## config.mk

```make
export PLATFORM = ihp-sg13g2
export DESIGN_NAME = dice_roll_engine
export DESIGN_NICKNAME = d
export VERILOG_FILES = /design/src/rtl/yacht_pkg.sv /design/src/rtl/dice_lfsr.sv /design/src/rtl/dice_roll_engine.sv
export SDC_FILE = /design/constraint.sdc
export NUM_CORES = 1
export LEC_CHECK = 0
export BUFFER_PORTS_ARGS = -buffer_cell sg13g2_buf_1
export CORE_UTILIZATION = 60
export DETAILED_ROUTE_END_ITERATION = 10
export GPL_TIMING_DRIVEN = 0
export PLACE_DENSITY = 0.91
export SLEW_MARGIN = 15
export SYNTH_ARGS = -nofsm -noshare
export SYNTH_HDL_FRONTEND = slang
export SYNTH_SLANG_ARGS = --single-unit
```

## constraint.sdc

```tcl
create_clock -name clk -period 2.5 [get_ports clk]
set_input_delay 0.5 -clock clk [delete_from_list [all_inputs] [get_ports clk]]
set_output_delay 0.5 -clock clk [all_outputs]
set_load 0.1 [all_outputs]
```

## src/rtl/yacht_pkg.sv

```systemverilog
// Shared definitions for the yacht dice datapath: die geometry, LFSR taps,
// dice-engine state encoding and the dice_vals packing macro.
package yacht_pkg;

    localparam int NUM_DICE  = 5;
    localparam int DIE_W     = 3;
    localparam int FACE_MIN  = 1;
    localparam int FACE_MAX  = 6;
    localparam int LFSR_W    = 16;

    // Galois feedback mask for x^16 + x^14 + x^13 + x^11 + 1 (right-shifting form)
    localparam logic [LFSR_W-1:0] LFSR_TAPS = 16'hB400;

    typedef enum logic [1:0] {
        IDLE,
        ROLL,
        DONE
    } engine_state_t;

endpackage

`ifndef YACHT_DIE
`define YACHT_DIE(vec, i) vec[yacht_pkg::DIE_W*(i) +: yacht_pkg::DIE_W]
`endif

```

## src/rtl/dice_lfsr.sv

```systemverilog
// Free-running 16-bit Galois LFSR; an all-zero seed is replaced by 1 so the
// register can never lock up.
module dice_lfsr
    import yacht_pkg::*;
#(
    parameter logic [15:0] SEED = 16'hACE1
) (
    input  logic        clk,
    input  logic        reset,
    input  logic        step_en,
    output logic [15:0] state
);

    localparam logic [15:0] SEED_NZ = (SEED == 16'h0000) ? 16'h0001 : SEED;

    always_ff @(posedge clk or posedge reset) begin
        if (reset) begin
            state <= SEED_NZ;
        end else if (step_en) begin
            state <= {1'b0, state[15:1]} ^ (state[0] ? LFSR_TAPS : '0);
        end
    end

endmodule

```

## src/rtl/dice_roll_engine.sv

```systemverilog
// Dice roll engine: re-rolls un-held dice on request using LFSR rejection
// sampling, and owns the per-turn hold mask, hold cursor and roll counter.
module dice_roll_engine #(
    parameter int          NUM_DICE  = yacht_pkg::NUM_DICE,
    parameter logic [15:0] SEED      = 16'hACE1,
    parameter int          MAX_RETRY = 7
) (
    input  logic                  clk,
    input  logic                  reset,
    input  logic                  roll_trigger,
    input  logic                  turn_start,
    input  logic                  hold_en,
    input  logic                  btn_hold_toggle,
    input  logic                  btn_cursor_next,
    output logic                  rolling,
    output logic                  roll_done,
    output logic [3*NUM_DICE-1:0] dice_vals,
    output logic [NUM_DICE-1:0]   hold_mask,
    output logic [2:0]            cursor,
    output logic [1:0]            roll_count
);

    import yacht_pkg::*;

    localparam int RW = (MAX_RETRY < 2) ? 1 : $clog2(MAX_RETRY + 1);

    engine_state_t        state_q, state_d;
    logic [2:0]           idx_q, idx_d;
    logic [RW-1:0]        retry_q, retry_d;
    logic [15:0]          lfsr;
    logic [12:0]          lfsr_unused;
    logic [2:0]           cand;
    logic                 die_wr;
    logic [2:0]           die_val;
    logic                 advance;
    logic [3*NUM_DICE-1:0] dice_q;
    logic [NUM_DICE-1:0]  hold_q;
    logic [2:0]           cursor_q;
    logic [1:0]           count_q;
    logic                 done_q;

    dice_lfsr #(.SEED(SEED)) u_lfsr (
        .clk     (clk),
        .reset   (reset),
        .step_en (1'b1),
        .state   (lfsr)
    );

    assign cand        = lfsr[2:0];
    assign lfsr_unused = lfsr[15:3];

    always_comb begin
        state_d = state_q;
        idx_d   = idx_q;
        retry_d = retry_q;
        die_wr  = 1'b0;
        die_val = '0;
        advance = 1'b0;
        case (state_q)
            IDLE: begin
                if (roll_trigger) begin
                    state_d = ROLL;
                    idx_d   = '0;
                    retry_d = '0;
                end
            end
            ROLL: begin
                if (hold_q[idx_q]) begin
                    advance = 1'b1;
                end else if (cand < 3'(FACE_MAX)) begin
                    die_wr  = 1'b1;
                    die_val = cand + 3'(FACE_MIN);
                    retry_d = '0;
                    advance = 1'b1;
                end else if (retry_q == RW'(MAX_RETRY)) begin
                    die_wr  = 1'b1;
                    die_val = {1'b0, lfsr[1:0]} + 3'(FACE_MIN);
                    retry_d = '0;
                    advance = 1'b1;
                end else begin
                    retry_d = retry_q + 1'b1;
                end
                if (advance) begin
                    if (idx_q == 3'(NUM_DICE - 1)) begin
                        state_d = DONE;
                    end else begin
                        idx_d = idx_q + 3'd1;
                    end
                end
            end
            DONE: state_d = IDLE;
            default: state_d = IDLE;
        endcase
        // turn_start aborts from any state and suppresses the die write of that cycle
        if (turn_start) begin
            state_d = IDLE;
            die_wr  = 1'b0;
        end
    end

    always_ff @(posedge clk or posedge reset) begin
        if (reset) begin
            state_q <= IDLE;
            idx_q   <= '0;
            retry_q <= '0;
            dice_q  <= {NUM_DICE{3'(FACE_MIN)}};
            done_q  <= 1'b0;
        end else begin
            state_q <= state_d;
            idx_q   <= idx_d;
            retry_q <= retry_d;
            done_q  <= (state_q == DONE) && !turn_start;
            if (die_wr) begin
                `YACHT_DIE(dice_q, idx_q) <= die_val;
            end
        end
    end

    always_ff @(posedge clk or posedge reset) begin
        if (reset) begin
            hold_q   <= '0;
            cursor_q <= '0;
            count_q  <= '0;
        end else if (turn_start) begin
            hold_q   <= '0;
            cursor_q <= '0;
            count_q  <= '0;
        end else begin
            // toggle uses the pre-advance cursor when both buttons fire together
            if (hold_en && btn_hold_toggle && state_q == IDLE && count_q != 2'd0) begin
                hold_q[cursor_q] <= ~hold_q[cursor_q];
            end
            if (hold_en && btn_cursor_next) begin
                cursor_q <= (cursor_q == 3'(NUM_DICE - 1)) ? 3'd0 : cursor_q + 3'd1;
            end
            if (state_q == DONE && count_q != 2'd3) begin
                count_q <= count_q + 2'd1;
            end
        end
    end

    assign rolling    = (state_q == ROLL);
    assign roll_done  = done_q;
    assign dice_vals  = dice_q;
    assign hold_mask  = hold_q;
    assign cursor     = cursor_q;
    assign roll_count = count_q;

endmodule

```

Yosys cells after proc, flatten, opt, wreduce, memory -nomap -nowiden. Cells that the tools add are included.

Input bits: 7. Word-level logic and storage cells: 95. Output and inout bits: 27. Register bits after elaboration: 50.

Multipliers: 1. Add/sub/neg operators: 7. Equality and inequality tests: 13. Shifts and indexed selects: 2. Bitwise gates (word level): 2. Reductions and logical operators: 17. Muxes and demuxes: 40. Magnitude comparators: 4.

Operators by type and width (number): 3-bit two-way mux (13); 5-bit negation with 34-bit output (1); 3-bit by 34-bit variable shift with 15-bit output (first input constant) (1); 3-bit by 34-bit indexed part select with 15-bit output (1); 16-bit two-way mux (1); 15-bit by 16-bit XOR with 16-bit output (1); 15-bit bitwise mux (1); 3-bit by 1-bit adder with 3-bit output (second input constant) (4); 2-bit two-way mux (6); 3-bit one-hot mux with 2 select lines (2); 1-bit two-way mux (10); 5-bit two-way mux (2); 2-bit nonzero test (5); 3-bit equality test (second input constant) (3); 3-bit by 4-bit less-than comparator with 1-bit output (second input constant) (2); 2-bit inequality test (second input constant) (4); 1-bit logical AND (7); 1-bit binary-select mux with 3-bit select (2); 3-bit by 2-bit inequality test with 1-bit output (second input constant) (2); 3-bit AND reduction (2); 5-bit bitwise mux (1); 2-bit by 3-bit multiplier with 5-bit output (first input constant) (1); 2-bit one-hot mux with 2 select lines (1); 4-bit AND reduction (1); other kinds (12) (12).

Longest topological paths before layout. Gate-level depths: netlist of the first run.

Depth after elaboration: 8. Depth in mapped cells: 6. Gate-level depth less buffers: 5.

Cells and area by module. A second synthesis of the first run with hierarchy kept.

Cell total of the unflattened synthesis: 232. Area, all modules: 4519.6 um^2.

Modules (own cells, without submodules): dice_roll_engine (times used 1, seq. area each 1665.6 um^2, cells each 175, area an instance 3198.7 um^2); dice_lfsr (times used 1, seq. area each 783.8 um^2, cells each 57, area an instance 1320.9 um^2).

Worst setup path before layout of the first run. Ideal clock, no wire load.

Kind: register -> register. From: reg state_q[0]. To: reg dice_q[13] (netlist: dice_vals[13]). Cell stages (with the launch flop): 6. Clock period less this slack: 1369 ps. Library setup time: 127 ps. Data arrival time: 1242 ps. Setup slack: 1131 ps. Required time: 2373 ps. Path buffers: 0. Path through: dfrbpq_1 -> nand2b_2 -> inv_1 -> nand2b_1 -> nor4_2 -> mux2_2.

Longest elaborated chain between the ends: 4. Elaborated cells between the ends (all ways): 6. Those cells by class: 1 x eq/ne; 1 x shift; 4 x mux.

RTL lines: start: declaration (RTL line dice_roll_engine.sv:27) `engine_state_t state_q, state_d;`; start signal: assignment (RTL line dice_roll_engine.sv:109) `state_q <= state_d;`; 2-bit by 1-bit equality test with 1-bit output (*); via rolling (RTL line dice_roll_engine.sv:15) `output logic rolling,`; 3-bit two-way mux (RTL line dice_roll_engine.sv:59) `case (state_q)`; 3-bit by 34-bit indexed part select with 15-bit output (no source line); 15-bit bitwise mux (no source line); end signal: assignment (RTL line dice_roll_engine.sv:106) `dice_q <= {NUM_DICE{3'(FACE_MIN)}};`; end: declaration (RTL line dice_roll_engine.sv:36) `logic [3*NUM_DICE-1:0] dice_q;`.

Mark *: on every way through the listed nets, which the timed path passes. The rest lies on a longest branch. A chain may end at the register's enable or synchronous reset.

Worst setup path after layout of the first run.
From: reg state_q[0]. To: out rolling.

Longest elaborated chain between the ends: 1.

RTL lines: 2-bit by 1-bit equality test with 1-bit output (RTL line dice_roll_engine.sv:142) `assign rolling = (state_q == ROLL);`; end: declaration (RTL line dice_roll_engine.sv:15).

No other way between the ends.

==> results.toml, run 1 <==
[run]
maxCapViolCount = 0

[sta]
timing.final.max_slew_violations = 0
fin_crit_ns = 1.63
max_slew_headroom_at_the_worst_pin_pct = 82.3
worstMarginPinSlew_ns = 0.444
tns_ns = 0
final_hold_viol_count = 0
unrepaired_setup_endpoints_after_global_routing = "no"
drv_fanout = 0
clock.fmax_mhz = 612
report.final.setup_viol = 0
post-route-period-util_pct = 65.3
finClkSkew_ns = 0.00445

[die]
fp.coreArea_mm2 = 0.00652
n_tap_cell = 0
dieWidth_um = 118
effective_utilization_at_floorplan_pct = 62.7
dieArea_mm2 = 0.0138
die_extent_in_y_um = 118
placement_rows = 21
io-pin-count = 34

[placement]
dpl.hpwl_um = 4940
port-buffer-count = 33
dp.cells = 256
gp_congestion = 0.493

[global_route]
grtUsageTotal_pct = 6.89
number_of_global_route_vias_before_repair = 1732
grt.overflow.total = 0
pin_count_of_the_biggest_net_entering_global_routing = 9
grt_pass1_wl_um = 10700
number_of_antenna_violations_at_the_first_check_in_global_routing = 0

[worst_setup_path]
worst_setup_path_end_kind = "primary output"
cp_max_fo = 7
start_kind = "flop"
worst_path_largest_cell_delay_ns = 0.37
arrival_ns = 1.13
cp_cell_instances = "nand2b_2 > inv_1 > buf_1"
cp.required_ns = 2.00
crit_type = "reg2out"
internal_reg_to_reg_setup_slack_ns = 1.24
crit_slowest_cell = "sg13g2_buf_1"

[clocking]
h-tree-depth = 3
clock_sink_count = 50
clkTransAtPathRegs_ns = 0.05
insertion_delay_ns = 0.23
clockBufferDepth = 2
cts-hold-fix-buffers = 0
cts_inserted_buffers = 9
tritoncts = "built"
cts_repair_resize_count = 0
clock_tree.root_cell = "sg13g2_buf_4"
cts_setup_buffers = 0

[pwr]
power_switching_uw = 463
net_sw_share_pct = 25.5
power.share.combinational_pct = 18.5
powerDensity_mw_per_mm2 = 397
power.internal_uw = 1360
p_seq_share_pct = 64.5
share_clk_of_total_power_pct = 17.0
peakVddDrop_uv = 2390
power.leakage_uw = 0.146

[detailed_routing]
route.vias.total = 1663
dr.pass1.iters = 4
wl_per_cell_um = 23.9
drtAntennaViolNets = 0
avgViaCountPerCell = 6.14
drc_errors = 0
detail_route.wirelength_um = 6470
drtIter0Drc = 88

[synthesis]
ys_dominant_reg_cell = "sg13g2_dfrbpq_1"
synthesis.instances = 210
synth_top_cell_by_area = "sg13g2_dfrbpq_1"
share_of_synthesized_area_occupied_by_flip_flops_and_latches_pct = 60.0
postSynthNetCount = 217
synth.lib_cells_used.distinct = 32
avgSynthCellArea_um2 = 19.4
ys_warn_count = 1
ys_ff_latch = 50
synth.cells.most_frequent = "50 x sg13g2_dfrbpq_1, 25 x sg13g2_inv_1, 17 x sg13g2_a21oi_1, 16 x sg13g2_mux2_1, 16 x sg13g2_nand2_1"
post-synth-top-count-cell = "sg13g2_dfrbpq_1"
synthDominantCellAreaShare_pct = 60.0
synthTopCellsByArea = "sg13g2_dfrbpq_1 60%, sg13g2_mux2_1 7.1%, sg13g2_a21oi_1 3.8%, sg13g2_inv_1 3.3%, sg13g2_nand2_1 2.8%"
synth_area_mm2 = 0.00408

[layout]
area_growth_pct = 12.2
num_antenna_cells = 0
post_route_cells_drive_above_1_share_pct = 8.12
num-nets-final = 274
fin_cells = 271

[outcome]
run_status = "finished, final reports clean"

[hold_path]
min_path_type = "reg2reg"
==> metal layers <==
| layer | global-route usage [%] | vias to the layer above | routed length [um] |
|---|---|---|---|
| Metal1 | - | 876 | - |
| Metal5 | 0 | - | 4 |
| Metal4 | 0.0689 | 2 | 165 |
| Metal3 | 10.5 | 44 | 2850 |
| Metal2 | 17.9 | 741 | 3460 |
==> cell usage in the layout (no fill, tap or decap) <==
cell type,Yosys,routed
sg13g2_nor2_2,2,2
sg13g2_dfrbpq_1,50,50
sg13g2_nor2b_1,4,4
sg13g2_xor2_1,2,2
sg13g2_or3_1,6,6
sg13g2_nand2b_2,1,1
sg13g2_a221oi_1,6,6
sg13g2_xnor2_1,2,2
sg13g2_inv_1,25,31
sg13g2_mux2_2,3,3
sg13g2_buf_2,3,3
sg13g2_nand2b_1,3,3
sg13g2_nor2_1,10,10
sg13g2_nand3_1,7,7
sg13g2_nor4_2,1,1
sg13g2_a22oi_1,1,1
sg13g2_nand3b_1,1,1
sg13g2_o21ai_1,8,8
sg13g2_a21o_1,3,3
sg13g2_nand4_1,3,3
sg13g2_or2_1,1,1
sg13g2_or2_2,2,2
sg13g2_or4_1,1,1
sg13g2_nand2_1,16,16
sg13g2_buf_4,1,10
sg13g2_buf_1,3,49
sg13g2_and2_1,4,4
sg13g2_nor4_1,2,2
sg13g2_mux2_1,16,16
sg13g2_nor3_1,4,4
sg13g2_and4_1,2,2
sg13g2_a21oi_1,17,17
==> path summary, 6_finish.rpt <==
check / cells after the start / end / startpoint
max: 3 / rolling / state_q[0]$_DFFE_PP0P_
min: 0 / u_lfsr.state[2]$_DFF_PP0_ / u_lfsr.state[3]$_DFF_PP0_
max reg2reg: 5 / dice_vals[6]$_DFFE_PP1P_ / idx_q[0]$_DFFE_PP0P_
min reg2reg: 0 / u_lfsr.state[2]$_DFF_PP0_ / u_lfsr.state[3]$_DFF_PP0_
max in group asynchronous: 6 / roll_count[1]$_DFFE_PP0P_ / reset
min in group asynchronous: 3 / retry_q[1]$_DFFE_PP0P_ / reset
==> critical path: cells and delay by family, from the launching register on <==
family	cells	cell delay, ns
and+or+nand+nor	1	0.13
buffers and inverters	2	0.50
DFF	1	0.27
==> sequential cells by signal, summed over array words and instances, names as in the netlist <==
signal        count
state_q           2
roll_count        2
hold_mask         5
idx_q             3
roll_done         1
u_lfsr.state     16
retry_q           3
cursor            3
dice_vals        15
==> final cells by class <==
cell class | count | area [um^2]
Multi-Input combinational cell | 128 | 1440
Timing Repair Buffer | 46 | 334
Clock buffer | 9 | 131
Buffer | 7 | 63.5
Clock inverter | 6 | 32.7
Fill cell | 290 | 1930
Sequential cell | 50 | 2450
Inverter | 25 | 136
==> per-stage QoR <==
step | instance area [um^2] | setup WS (ns) | total power [uW] | util [%] | hold WS [ns]
4_1_cts | 4580 | 0.860 | 1830 | 70.3 | 0.192
2_1_floorplan | 4080 | 0.918 | 1470 | - | 0.184
6_report | 4580 | 0.867 | 1820 | 70.3 | 0.195
3_3_place_gp | 4320 | 0.605 | 1520 | 66.4 | 0.185
5_1_grt | 4580 | 0.766 | 1880 | 70.3 | 0.202
3_5_place_dp | 4420 | 0.940 | 1530 | 67.8 | 0.187
==> power by group through the flow <==
stage,Sequential [uW],Clock (uW),Combinational (uW)
finish,1170,310,337
global route,1180,344,352
CTS,1170,314,340
detailed placement,1190,0,339
global placement,1190,0,329
floorplan,1310,0,159
==> logic make-up (layout without fill, tap and decap cells) <==
kind of cell / Yosys count / count (layout) / synth area share, %
AND/OR/NAND/NOR: 70 / 70 / 16.3
flip-flops: 50 / 50 / 60.0
AO/OA/AOI/OAI: 35 / 35 / 8.88
buffers and inverters: 32 / 93 / 4.89
multiplexers: 19 / 19 / 8.57
XOR/XNOR: 4 / 4 / 1.42
Note: power is estimated with default switching activity, not from simulation.
==> run 2, diff against run 1 <==
--- a/config.mk
+++ b/config.mk
@@ -6,10 +6,10 @@
 export NUM_CORES = 1
 export LEC_CHECK = 0
 export BUFFER_PORTS_ARGS = -buffer_cell sg13g2_buf_1
-export CORE_UTILIZATION = 60
+export CORE_UTILIZATION = 56
 export DETAILED_ROUTE_END_ITERATION = 10
 export GPL_TIMING_DRIVEN = 0
-export PLACE_DENSITY = 0.91
+export PLACE_DENSITY = 0.86
 export SLEW_MARGIN = 15
 export SYNTH_ARGS = -nofsm -noshare
 export SYNTH_HDL_FRONTEND = slang
==> constraint.sdc (replaced) <==
create_clock -name clk -period 1.65 [get_ports clk]
set_input_delay 0.33 -clock clk [delete_from_list [all_inputs] [get_ports clk]]
set_output_delay 0.33 -clock clk [all_outputs]
set_load 0.1 [all_outputs]
==> results.toml, run 2 (synthesis gave the netlist of run 1 again) <==
[outcome]
run_status = "finished, final reports clean"

[sta]
max_slew_headroom_at_the_worst_pin_pct = 82.8
drv_fanout = 0
final_worst_setup_slack_ns = 0.179
fin_crit_ns = 1.47
worstMarginPinSlew_ns = 0.432
timing.final.max_slew_violations = 0
final_hold_viol_count = 0
report.final.setup_viol = 0
unrepaired_setup_endpoints_after_global_routing = "no"
finClkSkew_ns = 0.00456
post-route-period-util_pct = 89.2
clock.fmax_mhz = 680
tns_ns = 0

[clocking]
insertion_delay_ns = 0.24
clockBufferDepth = 2
clock_tree.root_cell = "sg13g2_buf_4"
tritoncts = "built"
cts_repair_resize_count = 0
cts-hold-fix-buffers = 0
cts_setup_buffers = 0
clock_sink_count = 50
h-tree-depth = 3
cts_inserted_buffers = 9
clkTransAtPathRegs_ns = 0.05

[layout]
registers.top_by_ff_count = "u_lfsr.state"
final_cell_mix = "50 x sg13g2_dfrbpq_1, 48 x sg13g2_buf_1, 31 x sg13g2_inv_1"
area_growth_pct = 12.0
most_common_cell_after_layout_fill_and_taps_aside = "sg13g2_dfrbpq_1"
num-nets-final = 273
post_route_cells_drive_above_1_share_pct = 8.15
largest_register_ff_count = 16
num_antenna_cells = 0

[die]
effective_utilization_at_floorplan_pct = 57.8
dieArea_mm2 = 0.0145
dieWidth_um = 120
n_tap_cell = 0
die_extent_in_y_um = 120
io-pin-count = 34
placement_rows = 22
fp.coreArea_mm2 = 0.00707

[global_route]
number_of_antenna_violations_at_the_first_check_in_global_routing = 0
pin_count_of_the_biggest_net_entering_global_routing = 9
grtUsageTotal_pct = 6.56
grt_pass1_wl_um = 10400
grt.overflow.total = 0
number_of_global_route_vias_before_repair = 1689

[worst_setup_path]
worst_r2r_path_depth = 7
crit_type = "reg2out"
path_delay_family = "buffers and inverters"
number_of_buffer_and_inverter_stages_on_the_critical_path = 2
cp_cell_instances = "nand2b_2 > inv_1 > buf_1"
cp_max_fo = 7
critical_path_cell_count = 3
crit_slowest_cell = "sg13g2_buf_1"
start_kind = "flop"
arrival_ns = 1.14
worst_setup_path_end_kind = "primary output"
cp.required_ns = 1.32
worst_path_largest_cell_delay_ns = 0.38

[detailed_routing]
drtAntennaViolNets = 0
route.vias.total = 1625
wl_per_cell_um = 22.9
drtIter0Drc = 132
drc_errors = 0
avgViaCountPerCell = 6.02
dr.pass1.iters = 4
detail_route.wirelength_um = 6190

[pwr]
peakVddDrop_uv = 4270
power.leakage_uw = 0.178
powerDensity_mw_per_mm2 = 603

[run]
maxCapViolCount = 0

[placement]
port-buffer-count = 33
gp_congestion = 0.474
dpl_worst_slack_ns = 0.433
dpl.hpwl_um = 4800

[hold_path]
hold-path-cell-count = 0
min_path_type = "reg2reg"
## run 2: layer usage
metal,wire (um),share of wire (%),GRT usage (%),vias to the layer above
Metal1,-,-,-,876
Metal2,3290,53,16.6,721
Metal3,2760,45,10.3,26
Metal4,108,1.7,0.132,2
Metal5,31,0.50,0,-
## run 2: path summary, 6_finish.rpt
| path | from | end | slack [ns] |
|---|---|---|---|
| hold reg to reg | u_lfsr.state[6]$_DFF_PP1_ | u_lfsr.state[5]$_DFF_PP1_ | 0.20 |
| setup / recovery | state_q[0]$_DFFE_PP0P_ | rolling | 0.18 |
| hold / removal | u_lfsr.state[6]$_DFF_PP1_ | u_lfsr.state[5]$_DFF_PP1_ | 0.20 |
| min in group asynchronous | reset | u_lfsr.state[15]$_DFF_PP1_ | 0.44 |
| setup reg to reg | idx_q[0]$_DFFE_PP0P_ | dice_vals[14]$_DFFE_PP0P_ | 0.42 |
| max in group asynchronous | reset | cursor[1]$_DFFE_PP0P_ | 0.87 |
## run 2: power breakdown
part           internal (uW)  switching [uW]
Sequential              1740            36.2
Clock                    212             257
Combinational           99.6             407
## run 2: metrics by stage
stage                     util [%]  instances  hold WS (ns)  power (uW)  cell area, um^2
final                         64.7        270         0.195        2760             4570
after global routing          64.7        270         0.200        2860             4570
after CTS                     64.7        270         0.196        2780             4570
after floorplan                  -        210         0.184        2220             4080
after global placement        61.2        243         0.184        2300             4320
after detailed placement      62.4        255         0.184        2320             4410
## run 2: area by class of cell
| type | instances | area [um^2] |
|---|---|---|
| inverter | 25 | 136 |
| clock buffer | 9 | 131 |
| timing repair buffer | 45 | 327 |
| fill | 352 | 2490 |
| multi-input combinational | 128 | 1440 |
| buffer | 7 | 63.5 |
| clock inverter | 6 | 32.7 |
| sequential | 50 | 2450 |
==> run 3, diff against run 2 <==
--- a/config.mk
+++ b/config.mk
@@ -6,6 +6,7 @@
 export NUM_CORES = 1
 export LEC_CHECK = 0
 export BUFFER_PORTS_ARGS = -buffer_cell sg13g2_buf_1
+export CORE_ASPECT_RATIO = 0.9
 export CORE_UTILIZATION = 56
 export DETAILED_ROUTE_END_ITERATION = 10
 export GPL_TIMING_DRIVEN = 0
==> results.toml, run 3 (synthesis gave the netlist of run 1 again) <==
[detailed_routing]
route.vias.total = 1615
dr.pass1.iters = 4
drtAntennaViolNets = 0
detail_route.wirelength_um = 6640
wl_per_cell_um = 24.6
avgViaCountPerCell = 5.98
drtIter0Drc = 99
drc_errors = 0

[sta]
unrepaired_setup_endpoints_after_global_routing = "no"
timing.final.max_slew_violations = 0
post-route-period-util_pct = 89.5
drv_fanout = 0
max_slew_headroom_at_the_worst_pin_pct = 82.8
fin_crit_ns = 1.48
final_hold_viol_count = 0
worstMarginPinSlew_ns = 0.430
final_worst_setup_slack_ns = 0.174
report.final.setup_viol = 0
finClkSkew_ns = 0.00780
clock.fmax_mhz = 677

[die]
effective_utilization_at_floorplan_pct = 57.3
n_tap_cell = 0
io-pin-count = 34
dieArea_mm2 = 0.0145
dieWidth_um = 125
placement_rows = 21
die_extent_in_y_um = 116
fp.coreArea_mm2 = 0.00713

[hold_path]
min_path_type = "reg2reg"
worstHoldEndpoint = "u_lfsr.state[2]$_DFF_PP0_"
holdCritStartpoint = "u_lfsr.state[3]$_DFF_PP0_"
hold-path-cell-count = 0

[run]
maxCapViolCount = 0

[clocking]
clock_tree.root_cell = "sg13g2_buf_4"
cts_inserted_buffers = 9
clkTransAtPathRegs_ns = 0.05
tritoncts = "built"
cts_repair_resize_count = 0
h-tree-depth = 3
cts-hold-fix-buffers = 0
clockBufferDepth = 2
cts_setup_buffers = 0
clock_sink_count = 50
insertion_delay_ns = 0.23

[worst_setup_path]
critical_path.reg2reg.endpoint = "dice_vals[13]$_DFFE_PP0P_"
arrival_ns = 1.15
crit_slowest_cell = "sg13g2_buf_1"
internal_reg_to_reg_setup_slack_ns = 0.43
cp_cell_instances = "nand2b_2 > inv_1 > buf_1"
number_of_buffer_and_inverter_stages_on_the_critical_path = 2
cp.required_ns = 1.32
worst_r2r_path_depth = 6
path_delay_family = "buffers and inverters"
crit_type = "reg2out"
worst_setup_path_end_kind = "primary output"
worst_path_largest_cell_delay_ns = 0.38
start_kind = "flop"
timing.rr.start = "idx_q[0]$_DFFE_PP0P_"
cp_max_fo = 7
critical_path_cell_count = 3

[global_route]
number_of_global_route_vias_before_repair = 1676
grt.overflow.total = 0
pin_count_of_the_biggest_net_entering_global_routing = 9
grtUsageTotal_pct = 6.77
grt_pass1_wl_um = 11000
number_of_antenna_violations_at_the_first_check_in_global_routing = 0

[layout]
fill_cells = 350
layout.core_utilization_pct = 64.2
final_cell_mix = "50 x sg13g2_dfrbpq_1, 48 x sg13g2_buf_1, 31 x sg13g2_inv_1"
num_antenna_cells = 0
finish.instance_area_mm2 = 0.00457
num-nets-final = 273
area_growth_pct = 12.0
post_route_cells_drive_above_1_share_pct = 8.15
most_common_cell_after_layout_fill_and_taps_aside = "sg13g2_dfrbpq_1"
registers.top_by_ff_count = "u_lfsr.state"
largest_register_ff_count = 16

[pwr]
power.leakage_uw = 0.183
peakVddDrop_uv = 6340
powerDensity_mw_per_mm2 = 604

[placement]
dpl.hpwl_um = 5090
gp_congestion = 0.490
port-buffer-count = 33
post_place_cell_area_mm2 = 0.00441
dpl_worst_slack_ns = 0.291

[outcome]
run_status = "finished, final reports clean"
## run 3: cell counts in the layout (fill, tap and decap cells not counted)
Identical to the previous run, type by type.
## run 3: power by group
group	internal, uW	total [uW]	switching, uW
sequential	1740	1780	35.5
clock	212	472	261
combinational	99.7	509	410
## run 3: through the flow
step                      hold slack, ns  cells  TNS [ns]  power [uW]
after CTS                          0.198    270         0        2780
after detailed placement           0.184    255         0        2320
after global placement             0.186    243     -3.66        2300
after global routing               0.203    270         0        2860
final                              0.198    270         0        2760
after floorplan                    0.184    210         0        2220
## run 3: worst max-delay path by stage
stage	start	endpoint
after global placement	reset	idx_q[2]$_DFFE_PP0P_
final	state_q[0]$_DFFE_PP0P_	rolling
after global routing	state_q[0]$_DFFE_PP0P_	rolling
after detailed placement	reset	dice_vals[1]$_DFFE_PP0P_
after CTS	state_q[0]$_DFFE_PP0P_	rolling
after floorplan	reset	cursor[0]$_DFFE_PP0P_
## run 3: per-layer routing
layer   track usage (%)  wire (um)  vias up  share of wire (%)
Metal3             10.1       2800       29                 42
Metal1                -          -      870                  -
Metal5                0          0        -                  0
Metal2             17.9       3650      716                 55
Metal4                0        186        0                2.8
## run 3: final cells by class
cell class | instances | area, um^2 | share of cell area [%]
plain buffers | 7 | 63.5 | 1.39
repair buffers | 45 | 327 | 7.14
clock buffers | 9 | 131 | 2.86
clock inverters | 6 | 32.7 | 0.714
flip-flops and latches | 50 | 2450 | 53.6
inverters | 25 | 136 | 2.98
multi-input cells | 128 | 1440 | 31.4
## run 3: worst reg2reg max path, stage delays in order (launching register included)
cell and delay [ns]:
sg13g2_dfrbpq_1 0.18, sg13g2_buf_4 0.07, sg13g2_buf_1 0.13, sg13g2_nor2_2 0.16, sg13g2_nand2_1 0.12, sg13g2_nor4_2 0.20
sg13g2_mux2_2 0.24
